### config.mk
export PLATFORM = asap7
export DESIGN_NAME = div_ctrl_flat
export DESIGN_NICKNAME = d
export VERILOG_FILES = /design/src/rtl/div_ctrl_if.sv /design/src/rtl/div_ctrl.sv /design/src/flat_wrapper.sv
export SDC_FILE = /design/constraint.sdc
export NUM_CORES = 1
export LEC_CHECK = 0
export ABC_AREA = 1
export BUFFER_PORTS_ARGS = -buffer_cell BUFx2_ASAP7_75t_R
export CAP_MARGIN = 20
export CORE_UTILIZATION = 46
export CORNER = BC
export DETAILED_ROUTE_END_ITERATION = 6
export PLACE_DENSITY = 0.71
export SLEW_MARGIN = 20
export SYNTH_ARGS = -nofsm -noshare
export SYNTH_HDL_FRONTEND = slang
export SYNTH_SLANG_ARGS = --single-unit
### constraint.sdc
# times in ps, capacitances in fF
create_clock -name clk -period 360 [get_ports clk]
set_input_delay 18 -clock clk [delete_from_list [all_inputs] [get_ports clk]]
set_output_delay 18 -clock clk [all_outputs]
set_load 1 [all_outputs]
### src/rtl/div_ctrl_if.sv
// div_ctrl_if: request/acknowledge bundle shared by the two ratio requesters
// and the divider controller. Each requester drives one req bit and offers
// its ratio on its own div lane; the controller answers with a one-cycle ack.
interface div_ctrl_if #(
  parameter int W = 32
);
  logic [1:0]   req;
  logic [W-1:0] div0;
  logic [W-1:0] div1;
  logic [1:0]   ack;

  modport master (output req, output div0, output div1, input ack);
  modport slave  (input req, input div0, input div1, output ack);
endinterface

### src/rtl/div_ctrl.sv
// div_ctrl: run-time controller for the programmable clock divider.
// Owns the active divide ratio, emits a one-cycle tick per period and a
// divided square wave. New ratios are accepted through a req/ack handshake
// and applied only at a period boundary so clk_out never produces a runt.
// Build option: define DIV_CTRL_FIXED_PRIO_EN for fixed-priority arbitration
// (requester 0 always wins ties); otherwise arbitration is round-robin.
module div_ctrl #(
  parameter int          W       = 32,
  parameter int unsigned RST_DIV = 0
) (
  input  logic       clk,
  input  logic       rst_n,
  div_ctrl_if.slave  bus,
  output logic       tick,
  output logic       clk_out,
  output logic       busy,
  output logic       running
);

  localparam logic [W-1:0] RST_DIV_W = W'(RST_DIV);

  // STOP/RUN is a pure decode of the active ratio; no separate state flop.
  typedef enum logic {
    ST_STOP = 1'b0,
    ST_RUN  = 1'b1
  } state_t;

  logic [W-1:0] act_div_reg,  act_div_next;
  logic [W-1:0] cnt_reg,      cnt_next;
  logic [W-1:0] pend_div_reg, pend_div_next;
  logic         pend_v_reg,   pend_v_next;
  logic [1:0]   ack_reg,      ack_next;
`ifndef DIV_CTRL_FIXED_PRIO_EN
  logic         last_gnt_reg, last_gnt_next;
`endif

  state_t state;
  logic   at_end;
  logic   grant1;
  logic   accept;

  assign state  = (act_div_reg == '0) ? ST_STOP : ST_RUN;
  assign at_end = (cnt_reg == act_div_reg - 1'b1);

  // Pick the winner among active requesters.
`ifdef DIV_CTRL_FIXED_PRIO_EN
  assign grant1 = bus.req[1] & ~bus.req[0];
`else
  assign grant1 = bus.req[1] & (~bus.req[0] | ~last_gnt_reg);
`endif

  // A request is taken only with the pending slot empty and no ack in
  // flight, so a req still high during its own ack cycle is not re-taken.
  assign accept = ~pend_v_reg & (ack_reg == 2'b00) & (|bus.req);

  // State register: every controller flop, async active-low reset.
  always_ff @(posedge clk or negedge rst_n) begin
    if (!rst_n) begin
      act_div_reg  <= RST_DIV_W;
      cnt_reg      <= '0;
      pend_div_reg <= '0;
      pend_v_reg   <= 1'b0;
      ack_reg      <= 2'b00;
`ifndef DIV_CTRL_FIXED_PRIO_EN
      last_gnt_reg <= 1'b1;
`endif
    end else begin
      act_div_reg  <= act_div_next;
      cnt_reg      <= cnt_next;
      pend_div_reg <= pend_div_next;
      pend_v_reg   <= pend_v_next;
      ack_reg      <= ack_next;
`ifndef DIV_CTRL_FIXED_PRIO_EN
      last_gnt_reg <= last_gnt_next;
`endif
    end
  end

  // Next-state: period counting, ratio apply at boundary, request accept.
  always_comb begin
    act_div_next  = act_div_reg;
    cnt_next      = cnt_reg;
    pend_div_next = pend_div_reg;
    pend_v_next   = pend_v_reg;
    ack_next      = 2'b00;
`ifndef DIV_CTRL_FIXED_PRIO_EN
    last_gnt_next = last_gnt_reg;
`endif

    case (state)
      ST_STOP: begin
        cnt_next = '0;
        if (pend_v_reg) begin
          act_div_next = pend_div_reg;
          pend_v_next  = 1'b0;
        end
      end
      ST_RUN: begin
        cnt_next = at_end ? '0 : cnt_reg + 1'b1;
        if (pend_v_reg && at_end) begin
          act_div_next = pend_div_reg;
          pend_v_next  = 1'b0;
        end
      end
      default: cnt_next = '0;
    endcase

    // Accept and apply are exclusive: apply needs pend_v set, accept clear.
    if (accept) begin
      pend_div_next = grant1 ? bus.div1 : bus.div0;
      pend_v_next   = 1'b1;
      ack_next      = grant1 ? 2'b10 : 2'b01;
`ifndef DIV_CTRL_FIXED_PRIO_EN
      last_gnt_next = grant1;
`endif
    end
  end

  // Outputs decode registers only, so none of them can glitch.
  assign running = (state == ST_RUN);
  assign tick    = running & at_end;
  assign clk_out = (cnt_reg < (act_div_reg >> 1));
  assign busy    = pend_v_reg;
  assign bus.ack = ack_reg;

endmodule

### src/flat_wrapper.sv
// flat-port wrapper written by rule: the top's interface ports become plain ports
module div_ctrl_flat 
#(
  parameter int          W       = 32,
  parameter int unsigned RST_DIV = 0
)
  (clk, rst_n, tick, clk_out, busy, running, bus_req, bus_div0, bus_div1, bus_ack);
  div_ctrl_if #(.W(W)) bus_i ();
  input  logic clk;
  input  logic rst_n;
  output logic tick;
  output logic clk_out;
  output logic busy;
  output logic running;
  input wire logic [$bits(bus_i.req)-1:0] bus_req;
  input wire logic [$bits(bus_i.div0)-1:0] bus_div0;
  input wire logic [$bits(bus_i.div1)-1:0] bus_div1;
  output wire logic [$bits(bus_i.ack)-1:0] bus_ack;
  assign bus_i.req = bus_req;
  assign bus_i.div0 = bus_div0;
  assign bus_i.div1 = bus_div1;
  assign bus_ack = bus_i.ack;
  div_ctrl #(.W(W), .RST_DIV(RST_DIV)) u_core (.clk(clk), .rst_n(rst_n), .bus(bus_i), .tick(tick), .clk_out(clk_out), .busy(busy), .running(running));
endmodule
==> qor.yml, run 1 <==
ys_warn_count: 1
power.density_mw_per_mm2: 8880
routed_wl_mm: 2.63
slowest_stage: "DFFASRHQNx1"
layout.cells.most_common: "BUFx2"
cp.arrival_ps: 393
gp_congestion: 0.595
synth_cell_type_count: 38
finalCritPeriodShare_pct: 99.0
finalPower_mw: 1.33
fin_skew_ps: 4.92
vias: 9092
fillers: 1310
cts_buffer_depth: 2
antenna_cells: 0
overflow: 0
cts-htree-levels: 3
cts_tree: "built"
wl_m4_um: 233
cts-root-buf: "BUFx4"
clk_latency_ps: 52
rrSetupSlack_ps: 4
start_util_pct: 46.9
critPathLaunchType: "flop"
dpl.hpwl_mm: 1.93
setup_violations: 0
hold_violations: 0
dp.cells: 1239
hp-start: "bus_div0[2]"
clock_sinks: 100
wl_m3_mm: 1.32
rr_startpoint: "u_core.act_div_reg[0]$_DFFE_PN0P_"
path_class: "reg2reg"
rsz0062_at_grt: "yes"
grt_first_pass_wirelength_mm: 4.17
fin_area_um2: 150
core-area_um2: 265
startpoint: "u_core.act_div_reg[0]$_DFFE_PN0P_"
numCtsBuffers: 9
io_buffers: 73
cp_data_required_time_ps: 396
worstMarginPinSlew_ps: 175
yosysSeqAreaShare_pct: 30.5
die_h_um: 18.4
async_flop_share_pct: 100
grt_max_degree: 71
worst_slew_margin_rel_pct: 45.4
layout_common_cells: "206 x BUFx2, 176 x NOR2x1, 150 x INVx1"
dpl-instance-area_um2: 136
drt-m2-wl_mm: 1.03
vias_per_cell: 6.45
critPathCaptureType: "flop"
clk_pin_slew_ps: 24
synth_area_um2: 124
final_cells: 1409
tns_ps: 0
worstHoldPathType: "in2reg"
period_needed_ps: 356
synth.avg_cell_area_um2: 0.128
hold_ws_ps: 4.44
regArea_um2: 37.9
die_w_um: 18.4
nets: 1353
syn-instance-count: 967
drv_cap: 0
dieArea_um2: 340
synth_ff_type: "DFFASRHQNx1"
max_freq_mhz: 2810
io_pins: 74
wl_per_cell_um: 1.86
drt_iter0_markers: 266
power.leakage_nw: 78.7
layout-drive-gt1-share_pct: 31.6
crit_chain: "NAND2x2, NOR2x2, NAND2x2, BUFx3, NOR2x2, NAND2x1, XOR2x2, INVx1, NAND2x1, NOR2x1, NAND2x1, NOR2x1, AOI21x1, BUFx6f, NOR3x1, NOR2x1"
dr.pass1.iters: 4
syn_to_final_growth_pct: 20.9
vdd_ir_drop_max_uv: 3040
ys_seq_elements: 100
placementRows: 60
status: "completed"
multiInputGateArea_um2: 76.4
ant_nets: 0
crit_fanout: 25
max_stage_delay_ps: 60
grt_pass1_vias: 8443
drc: 0
report.final.slew_viol_count: 0
grt_usage_pct: 9.38
==> cell type report <==
type	instances	share of cell area, %
Tie cell	100	2.91
Clock inverter	6	0.660
Timing Repair Buffer	252	13.0
Sequential cell	100	25.2
Clock buffer	9	0.612
Inverter	150	4.37
Tap cell	120	2.33
Multi-Input combinational cell	672	50.9
==> final timing paths <==
path                                                 endpoint  cells past startpoint
setup / recovery           u_core.act_div_reg[13]$_DFFE_PN0P_                     16
hold / removal             u_core.pend_div_reg[2]$_DFFE_PN0P_                      4
setup reg to reg           u_core.act_div_reg[13]$_DFFE_PN0P_                     16
hold reg to reg               u_core.last_gnt_reg$_DFFE_PN1P_                      2
max in group asynchronous        u_core.cnt_reg[19]$_DFF_PN0_                      5
min in group asynchronous     u_core.last_gnt_reg$_DFFE_PN1P_                      5
==> cell usage after synthesis, types with 17 or more instances <==
master       count  area [um^2]
NOR2x1         177         15.5
XOR2x2          49         7.86
DFFASRHQNx1    100         37.9
NAND2x1        122         10.7
AO21x1          17         1.49
OAI21x1         24         2.80
NOR3x1          39         6.25
BUFx2           29         2.11
AND3x1          21         1.84
AOI21x1         50         5.83
INVx1          150         6.56
AND2x2          22         1.92
NAND3x1         21         3.37
XNOR2x2         20         3.21
AO221x1         32         4.67
==> critical path, delay by kind of cell (launching register included) <==
family,cells,cell delay (ps)
xor+xnor,1,31
simple gates,11,156
flops,1,60
buf+inv,3,50
compound gates,1,16
==> per-layer routing <==
layer  track usage [%]  share of wire [%]  vias up
M3                19.4                 50      457
M7                   0                  0        -
M1                   -                  -     3621
M6                   0                  0        0
M2                22.7                 39     4970
M4                1.87                8.9       44
M5                1.68                1.6        0
==> cell families after synthesis <==
| family | share of synthesized area, % |
|---|---|
| AND/OR/NAND/NOR | 36.8 |
| XOR/XNOR | 8.91 |
| flip-flops | 30.5 |
| adder cells (fa/ha/maj) | 0.528 |
| buffers and inverters | 8.23 |
| AO/OA/AOI/OAI | 15.0 |
| other | 0.0352 |
==> through the flow <==
stage	setup slack, ps	util, %
2_1_floorplan	34.9	-
3_3_place_gp	18.8	51.4
3_5_place_dp	16.7	51.4
4_1_cts	0.722	56.1
5_1_grt	-3.09	56.7
6_report	3.57	56.7
==> what timing repair did <==
item | in CTS | in global routing
pin swaps | 1 | 3
hold buffers | 133 | 0
endpoints found under the setup margin | 1 | 12
setup buffers | 9 | 13
resized for setup | 3 | 5
endpoints found under the hold margin | 62 | 0
==> power breakdown <==
group / internal [mW] / total [mW] / switching (mW) / leakage [nW]
Combinational: 0.288 / 0.593 / 0.304 / 66.4
Sequential: 0.443 / 0.514 / 0.0711 / 11.2
Clock: 0.0732 / 0.227 / 0.154 / 1.13
Note: power is estimated with default switching activity, not from simulation.
==> run 2, diff against run 1 <==
--- a/config.mk
+++ b/config.mk
@@ -12,6 +12,7 @@
 export CORNER = BC
 export DETAILED_ROUTE_END_ITERATION = 6
 export PLACE_DENSITY = 0.71
+export RECOVER_POWER = 50
 export SLEW_MARGIN = 20
 export SYNTH_ARGS = -nofsm -noshare
 export SYNTH_HDL_FRONTEND = slang
==> run 2 against run 1 <==
Against the previous run: clock skew increased by 0.55 ps; total power hardly changed; wire length rose by 0.19%; final cell count unchanged; worst hold slack got worse by 1.3 ps; critical path type unchanged; first-iteration DRC count fell by 16%; via count about the same.
==> qor.yml, run 2 (synthesis results as in run 1) <==
max_freq_mhz: 2820  # +0.61%
dpl-instance-area_um2: 136  # unchanged
die_w_um: 18.4  # unchanged
clock_sinks: 100  # unchanged
io_buffers: 73  # unchanged
max_stage_delay_ps: 60  # about the same
layout_common_cells: "207 x BUFx2, 176 x NOR2x1, 150 x INVx1"
worstMarginPinSlew_ps: 236  # +61.8 ps
layout.cells.most_common: "BUFx2"
core-area_um2: 265  # unchanged
p_clk_share_pct: 17.0  # about the same
cp.arrival_ps: 390  # -2 ps
crit_fanout: 25  # unchanged
slowest_stage: "DFFASRHQNx1"
wl_m4_um: 239  # +2.6%
fin_skew_ps: 5.47  # +0.547 ps
dieArea_um2: 340  # unchanged
vias_per_cell: 6.45  # about the same
grt_first_pass_wirelength_mm: 4.17  # unchanged
period_needed_ps: 354  # -2.17 ps
overflow: 0  # unchanged
ant_nets: 0  # unchanged
finalPower_mw: 1.33  # about the same
clk_pin_slew_ps: 23  # about the same
p_switching_uw: 528  # -0.12%
power.leakage_nw: 78.7  # -0.11%
dr.pass1.iters: 4  # unchanged
p_int_uw: 804  # about the same
drt-m2-wl_mm: 1.03  # -0.58%
reg2reg_to: "u_core.act_div_reg[13]$_DFFE_PN0P_"
gp_congestion: 0.595  # unchanged
worstHoldPathType: "in2async"
cts-root-buf: "BUFx4"
fillers: 1310  # unchanged
clk_latency_ps: 52  # about the same
tns_ps: 0  # unchanged
io_pins: 74  # unchanged
final_cells: 1409  # unchanged
rr_startpoint: "u_core.act_div_reg[0]$_DFFE_PN0P_"
grt_pass1_vias: 8443  # unchanged
fin_area_um2: 150  # about the same
finalCritPeriodShare_pct: 98.4  # -0.60 points
hold_violations: 0  # unchanged
placementRows: 60  # unchanged
top_layer_used: "M5"
routed_wl_mm: 2.63  # +0.19%
wl_m3_mm: 1.32  # +0.38%
regArea_um2: 37.9  # unchanged
report.final.slew_viol_count: 0  # unchanged
rrSetupSlack_ps: 6  # +2 ps
cts_buffer_depth: 2  # unchanged
cts-htree-levels: 3  # unchanged
rsz0062_at_grt: "yes"
vdd_ir_drop_max_uv: 3030  # -0.32%
crit_buf_inv: 3  # unchanged
dp.cells: 1239  # unchanged
grt_max_degree: 71  # unchanged
utilization_pct: 56.6  # about the same
path_class: "reg2reg"
wl_per_cell_um: 1.87  # +0.19%
start_util_pct: 46.9  # unchanged
nets: 1353  # unchanged
combPwrFrac_pct: 44.4  # about the same
power_frac_seq_pct: 38.6  # about the same
setup_violations: 0  # unchanged
cts_tree: "built"
p_sw_share_pct: 39.6  # about the same
dpl.hpwl_mm: 1.93  # unchanged
worst_r2r_path_depth: 16  # unchanged
status: "completed"
multiInputGateArea_um2: 76.4  # unchanged
critPathCaptureType: "flop"
cp_data_required_time_ps: 396  # about the same
vias: 9095  # +0.033%
crit_chain: "NAND2x2, NOR2x2, NAND2x2, BUFx3, NOR2x2, NAND2x1, XOR2x2, INVx1, NAND2x1, NOR2x1, NAND2x1, NOR2x1, AOI21x1, BUFx6f, NOR3x1, NOR2x1"
antenna_cells: 0  # unchanged
drc: 0  # unchanged
layout-drive-gt1-share_pct: 31.6  # unchanged
worst_slew_margin_rel_pct: 26.1  # -19 points
grt_usage_pct: 9.38  # unchanged
cp_top_family: "simple AND/OR/NAND/NOR gates"
critPathLaunchType: "flop"
drt_iter0_markers: 223  # -16%
numCtsBuffers: 9  # unchanged
drv_cap: 0  # unchanged
die_h_um: 18.4  # unchanged
syn_to_final_growth_pct: 20.8  # about the same
power.density_mw_per_mm2: 8880  # about the same
-- run 2: cell types whose count changed in the layout (fill, tap and decap cells not counted) --
cell,previous run,this run
BUFx2,206,207
BUFx6f,8,7
-- run 2: area by class of cell --
type,instances,share of cell area (%)
inverter,150,4.37
clock buffer,9,0.612
timing repair buffer,252,12.9
multi-input combinational,672,50.9
clock inverter,6,0.661
tie,100,2.91
tap,120,2.33
sequential,100,25.3
-- run 2: worst min-delay path, stage by stage --
cell and delay (ps):
BUFx2 10, BUFx2 11, BUFx2 11, BUFx2 13, BUFx2 14
-- run 2: what timing repair did --
item,4_1_cts,5_1_grt
setup buffers,9,13
endpoints found under the hold margin,62,0
resized for setup,3,5
setup endpoints to repair,1,12
pin swaps,1,3
hold buffers,133,0
-- run 2: metrics by stage --
step	setup WS (ps)	hold WS, ps
after global placement	18.8	34.1
after detailed placement	16.7	34.2
after global routing	-3.09	1.24
after CTS	0.722	3.57
final	5.73	3.18
after floorplan	34.9	-7.79
-- run 2: worst max-delay path by stage --
stage	end	from	slack (ps)	cells past startpoint
floorplan	u_core.cnt_reg[22]$_DFF_PN0_	u_core.act_div_reg[1]$_DFFE_PN0P_	35	15
global placement	u_core.act_div_reg[7]$_DFFE_PN0P_	u_core.act_div_reg[6]$_DFFE_PN0P_	19	13
detailed placement	u_core.act_div_reg[7]$_DFFE_PN0P_	u_core.act_div_reg[7]$_DFFE_PN0P_	17	13
CTS	tick	u_core.act_div_reg[11]$_DFFE_PN0P_	0.7	13
global route	tick	u_core.act_div_reg[7]$_DFFE_PN0P_	-3	15
finish	u_core.act_div_reg[13]$_DFFE_PN0P_	u_core.act_div_reg[0]$_DFFE_PN0P_	6	16
-- run 2: power by group through the flow --
stage,Sequential (mW),Clock [mW],Combinational (mW)
after floorplan,0.515,0,0.415
after global placement,0.526,0,0.471
after detailed placement,0.527,0,0.472
after CTS,0.515,0.229,0.574
after global routing,0.520,0.240,0.618
final,0.514,0.227,0.592
-- run 2: metal layers --
layer  vias to the layer above  global-route usage (%)
M4                          48                    1.87
M2                        4955                    22.7
M5                           0                    1.68
M7                           -                       0
M6                           0                       0
M1                        3621                       -
M3                         471                    19.4
==> run 3, diff against run 2 <==
--- a/config.mk
+++ b/config.mk
@@ -13,6 +13,7 @@
 export DETAILED_ROUTE_END_ITERATION = 6
 export PLACE_DENSITY = 0.71
 export RECOVER_POWER = 50
+export SETUP_SLACK_MARGIN = 20.0
 export SLEW_MARGIN = 20
 export SYNTH_ARGS = -nofsm -noshare
 export SYNTH_HDL_FRONTEND = slang
==> run 3 against run 2 <==
Against the previous run: register-to-register slack better by 7 ps; die area is the same; cell area up 2.4%; first-iteration DRC count up 7.2%; clock-buffer cell count did not move; worst hold slack lost 0.26 ps; critical endpoint is now u_core.act_div_reg[0]$_DFFE_PN0P_; highest routed layer unchanged.
==> qor.yml, run 3 (synthesis results as in run 1) <==
crit_fanout: 24  # -4.0%
max_stage_delay_ps: 51  # -9 ps
clk_latency_ps: 52  # about the same
reg2reg_to: "u_core.act_div_reg[0]$_DFFE_PN0P_"
io_buffers: 73  # unchanged
power_frac_seq_pct: 38.4  # -0.2 points
drt_iter0_markers: 239  # +7.2%
clock_sinks: 100  # unchanged
clk_pin_slew_ps: 25  # about the same
slowest_stage: "DFFASRHQNx1"
layout.cells.most_common: "BUFx2"
startpoint: "u_core.act_div_reg[3]$_DFFE_PN0P_"
worstMarginPinSlew_ps: 246  # +9.23 ps
layout-drive-gt1-share_pct: 33.3  # +1.7 points
grt_max_degree: 71  # unchanged
cp.arrival_ps: 393  # +2 ps
rsz0062_at_grt: "yes"
vias_per_cell: 6.53  # +1.1%
wl_m3_mm: 1.40  # +5.9%
critPathCaptureType: "flop"
routed_wl_mm: 2.75  # +4.5%
die_h_um: 18.4  # unchanged
dieArea_um2: 340  # unchanged
cts-root-buf: "BUFx4"
nets: 1379  # +1.9%
cp_data_required_time_ps: 405  # +9 ps
placementRows: 60  # unchanged
drt-m2-wl_mm: 1.03  # +0.68%
overflow: 0  # unchanged
max_freq_mhz: 2880  # +2.0%
worst_slew_margin_rel_pct: 23.2  # -2.9 points
dpl.hpwl_mm: 1.93  # unchanged
cts_buffer_depth: 2  # unchanged
path_class: "reg2reg"
report.final.slew_viol_count: 0  # unchanged
p_clk_share_pct: 16.9  # about the same
hold_violations: 0  # unchanged
vias: 9364  # +3.0%
p_sw_share_pct: 39.7  # +0.081 points
status: "completed"
critPathLaunchType: "flop"
die_w_um: 18.4  # unchanged
numCtsBuffers: 9  # unchanged
worstHoldPathType: "in2async"
layout_common_cells: "207 x BUFx2, 174 x NOR2x1, 148 x INVx1"
finalCritPeriodShare_pct: 96.4  # -2.0 points
wl_m4_um: 272  # +14%
core-area_um2: 265  # unchanged
combPwrFrac_pct: 44.7  # +0.3 points
start_util_pct: 46.9  # unchanged
tns_ps: 0  # unchanged
syn_to_final_growth_pct: 23.7
grt_pass1_vias: 8715  # +3.2%
period_needed_ps: 347  # -7.11 ps
setup_violations: 0  # unchanged
grt_usage_pct: 9.88  # +0.50 points
power.density_mw_per_mm2: 8720  # -1.8%
rr_startpoint: "u_core.act_div_reg[3]$_DFFE_PN0P_"
cts-htree-levels: 3  # unchanged
p_switching_uw: 532  # +0.75%
p_int_uw: 808  # +0.41%
dr.pass1.iters: 4  # unchanged
fin_skew_ps: 5.34  # -0.128 ps
antenna_cells: 0  # unchanged
finalPower_mw: 1.34  # +0.54%
worstSetupEndpoint: "u_core.act_div_reg[0]$_DFFE_PN0P_"
cts_tree: "built"
gp_congestion: 0.595  # unchanged
rrSetupSlack_ps: 13  # +7 ps
vdd_ir_drop_max_uv: 3060  # +0.85%
wl_per_cell_um: 1.92  # +2.6%
io_pins: 74  # unchanged
power.leakage_nw: 84.7  # +7.7%
drc: 0  # unchanged
grt_first_pass_wirelength_mm: 4.37  # +4.6%
crit_chain: "NAND2x1, NOR2x2, BUFx6f, NAND2x2, BUFx6f, NOR2x2, BUFx3, XOR2x2, NOR2x1, NAND2x1, NOR2x1, NAND2x1, NOR2x1, NAND2x1, OAI21x1, BUFx6f, AOI21x1, NOR2x1"
worst_r2r_path_depth: 18  # +2
ant_nets: 0  # unchanged
drv_cap: 0  # unchanged
[run 3: per-layer routing]
layer  up-vias  GRT usage, %  part of all wire (%)
M3         546          21.0                    51
M1        3672             -                     -
M5           0          1.68                   1.6
M7           -             0                     0
M4          47          1.85                   9.9
M2        5099          23.5                    38
M6           0             0                     0
[run 3: worst min-delay path by stage]
stage,start,end,slack (ps),cells past startpoint
2_1_floorplan,rst_n,u_core.last_gnt_reg$_DFFE_PN1P_,-8,0
3_5_place_dp,bus_div1[18],u_core.pend_div_reg[18]$_DFFE_PN0P_,34,2
6_report,rst_n,u_core.last_gnt_reg$_DFFE_PN1P_,3,5
3_3_place_gp,bus_div1[22],u_core.pend_div_reg[22]$_DFFE_PN0P_,34,2
4_1_cts,bus_div0[19],u_core.pend_div_reg[19]$_DFFE_PN0P_,4,4
5_1_grt,rst_n,u_core.last_gnt_reg$_DFFE_PN1P_,1,5
[run 3: power groups by stage]
stage,Clock [mW],Sequential (mW),Combinational (mW)
final,0.227,0.514,0.599
after global routing,0.240,0.520,0.624
after CTS,0.229,0.514,0.587
after detailed placement,0,0.527,0.472
after global placement,0,0.526,0.471
after floorplan,0,0.515,0.415
[run 3: timing repair]
item                                   CTS  global route
endpoints found under the hold margin   62             0
pin swaps                               25             8
gates resized for setup                 35             3
hold buffers                           133             0
setup endpoints to repair               41            60
setup buffers                           38             4
cloned                                   6             0
[run 3: final cells by class]
cell class / instances / area [um^2]
repair buffers: 278 / 22.7
inverters: 150 / 6.59
well taps: 120 / 3.50
clock inverters: 6 / 0.991
multi-input cells: 672 / 76.7
flip-flops and latches: 100 / 37.9
tie cells: 100 / 4.37
fillers: 1283 / 111
clock buffers: 9 / 0.919
[run 3: critical path, delay by kind of cell (launching register included)]
family | cells | cell delay (ps)
flip-flops | 1 | 51
AND/OR/NAND/NOR | 11 | 134
AO/OA/AOI/OAI | 2 | 31
XOR/XNOR | 1 | 24
buffers and inverters | 4 | 75
[run 3: stage by stage]
stage	area, um^2	std cells	hold slack, ps	utilization (%)	worst slack (ps)
floorplan	129	1066	-7.79	-	34.9
detailed placement	136	1239	34.2	51.4	16.7
finish	154	1435	2.91	58.0	12.8
global placement	136	1239	34.1	51.4	18.8
CTS	153	1431	3.57	57.8	16.6
global route	154	1435	1.24	58.0	8.68
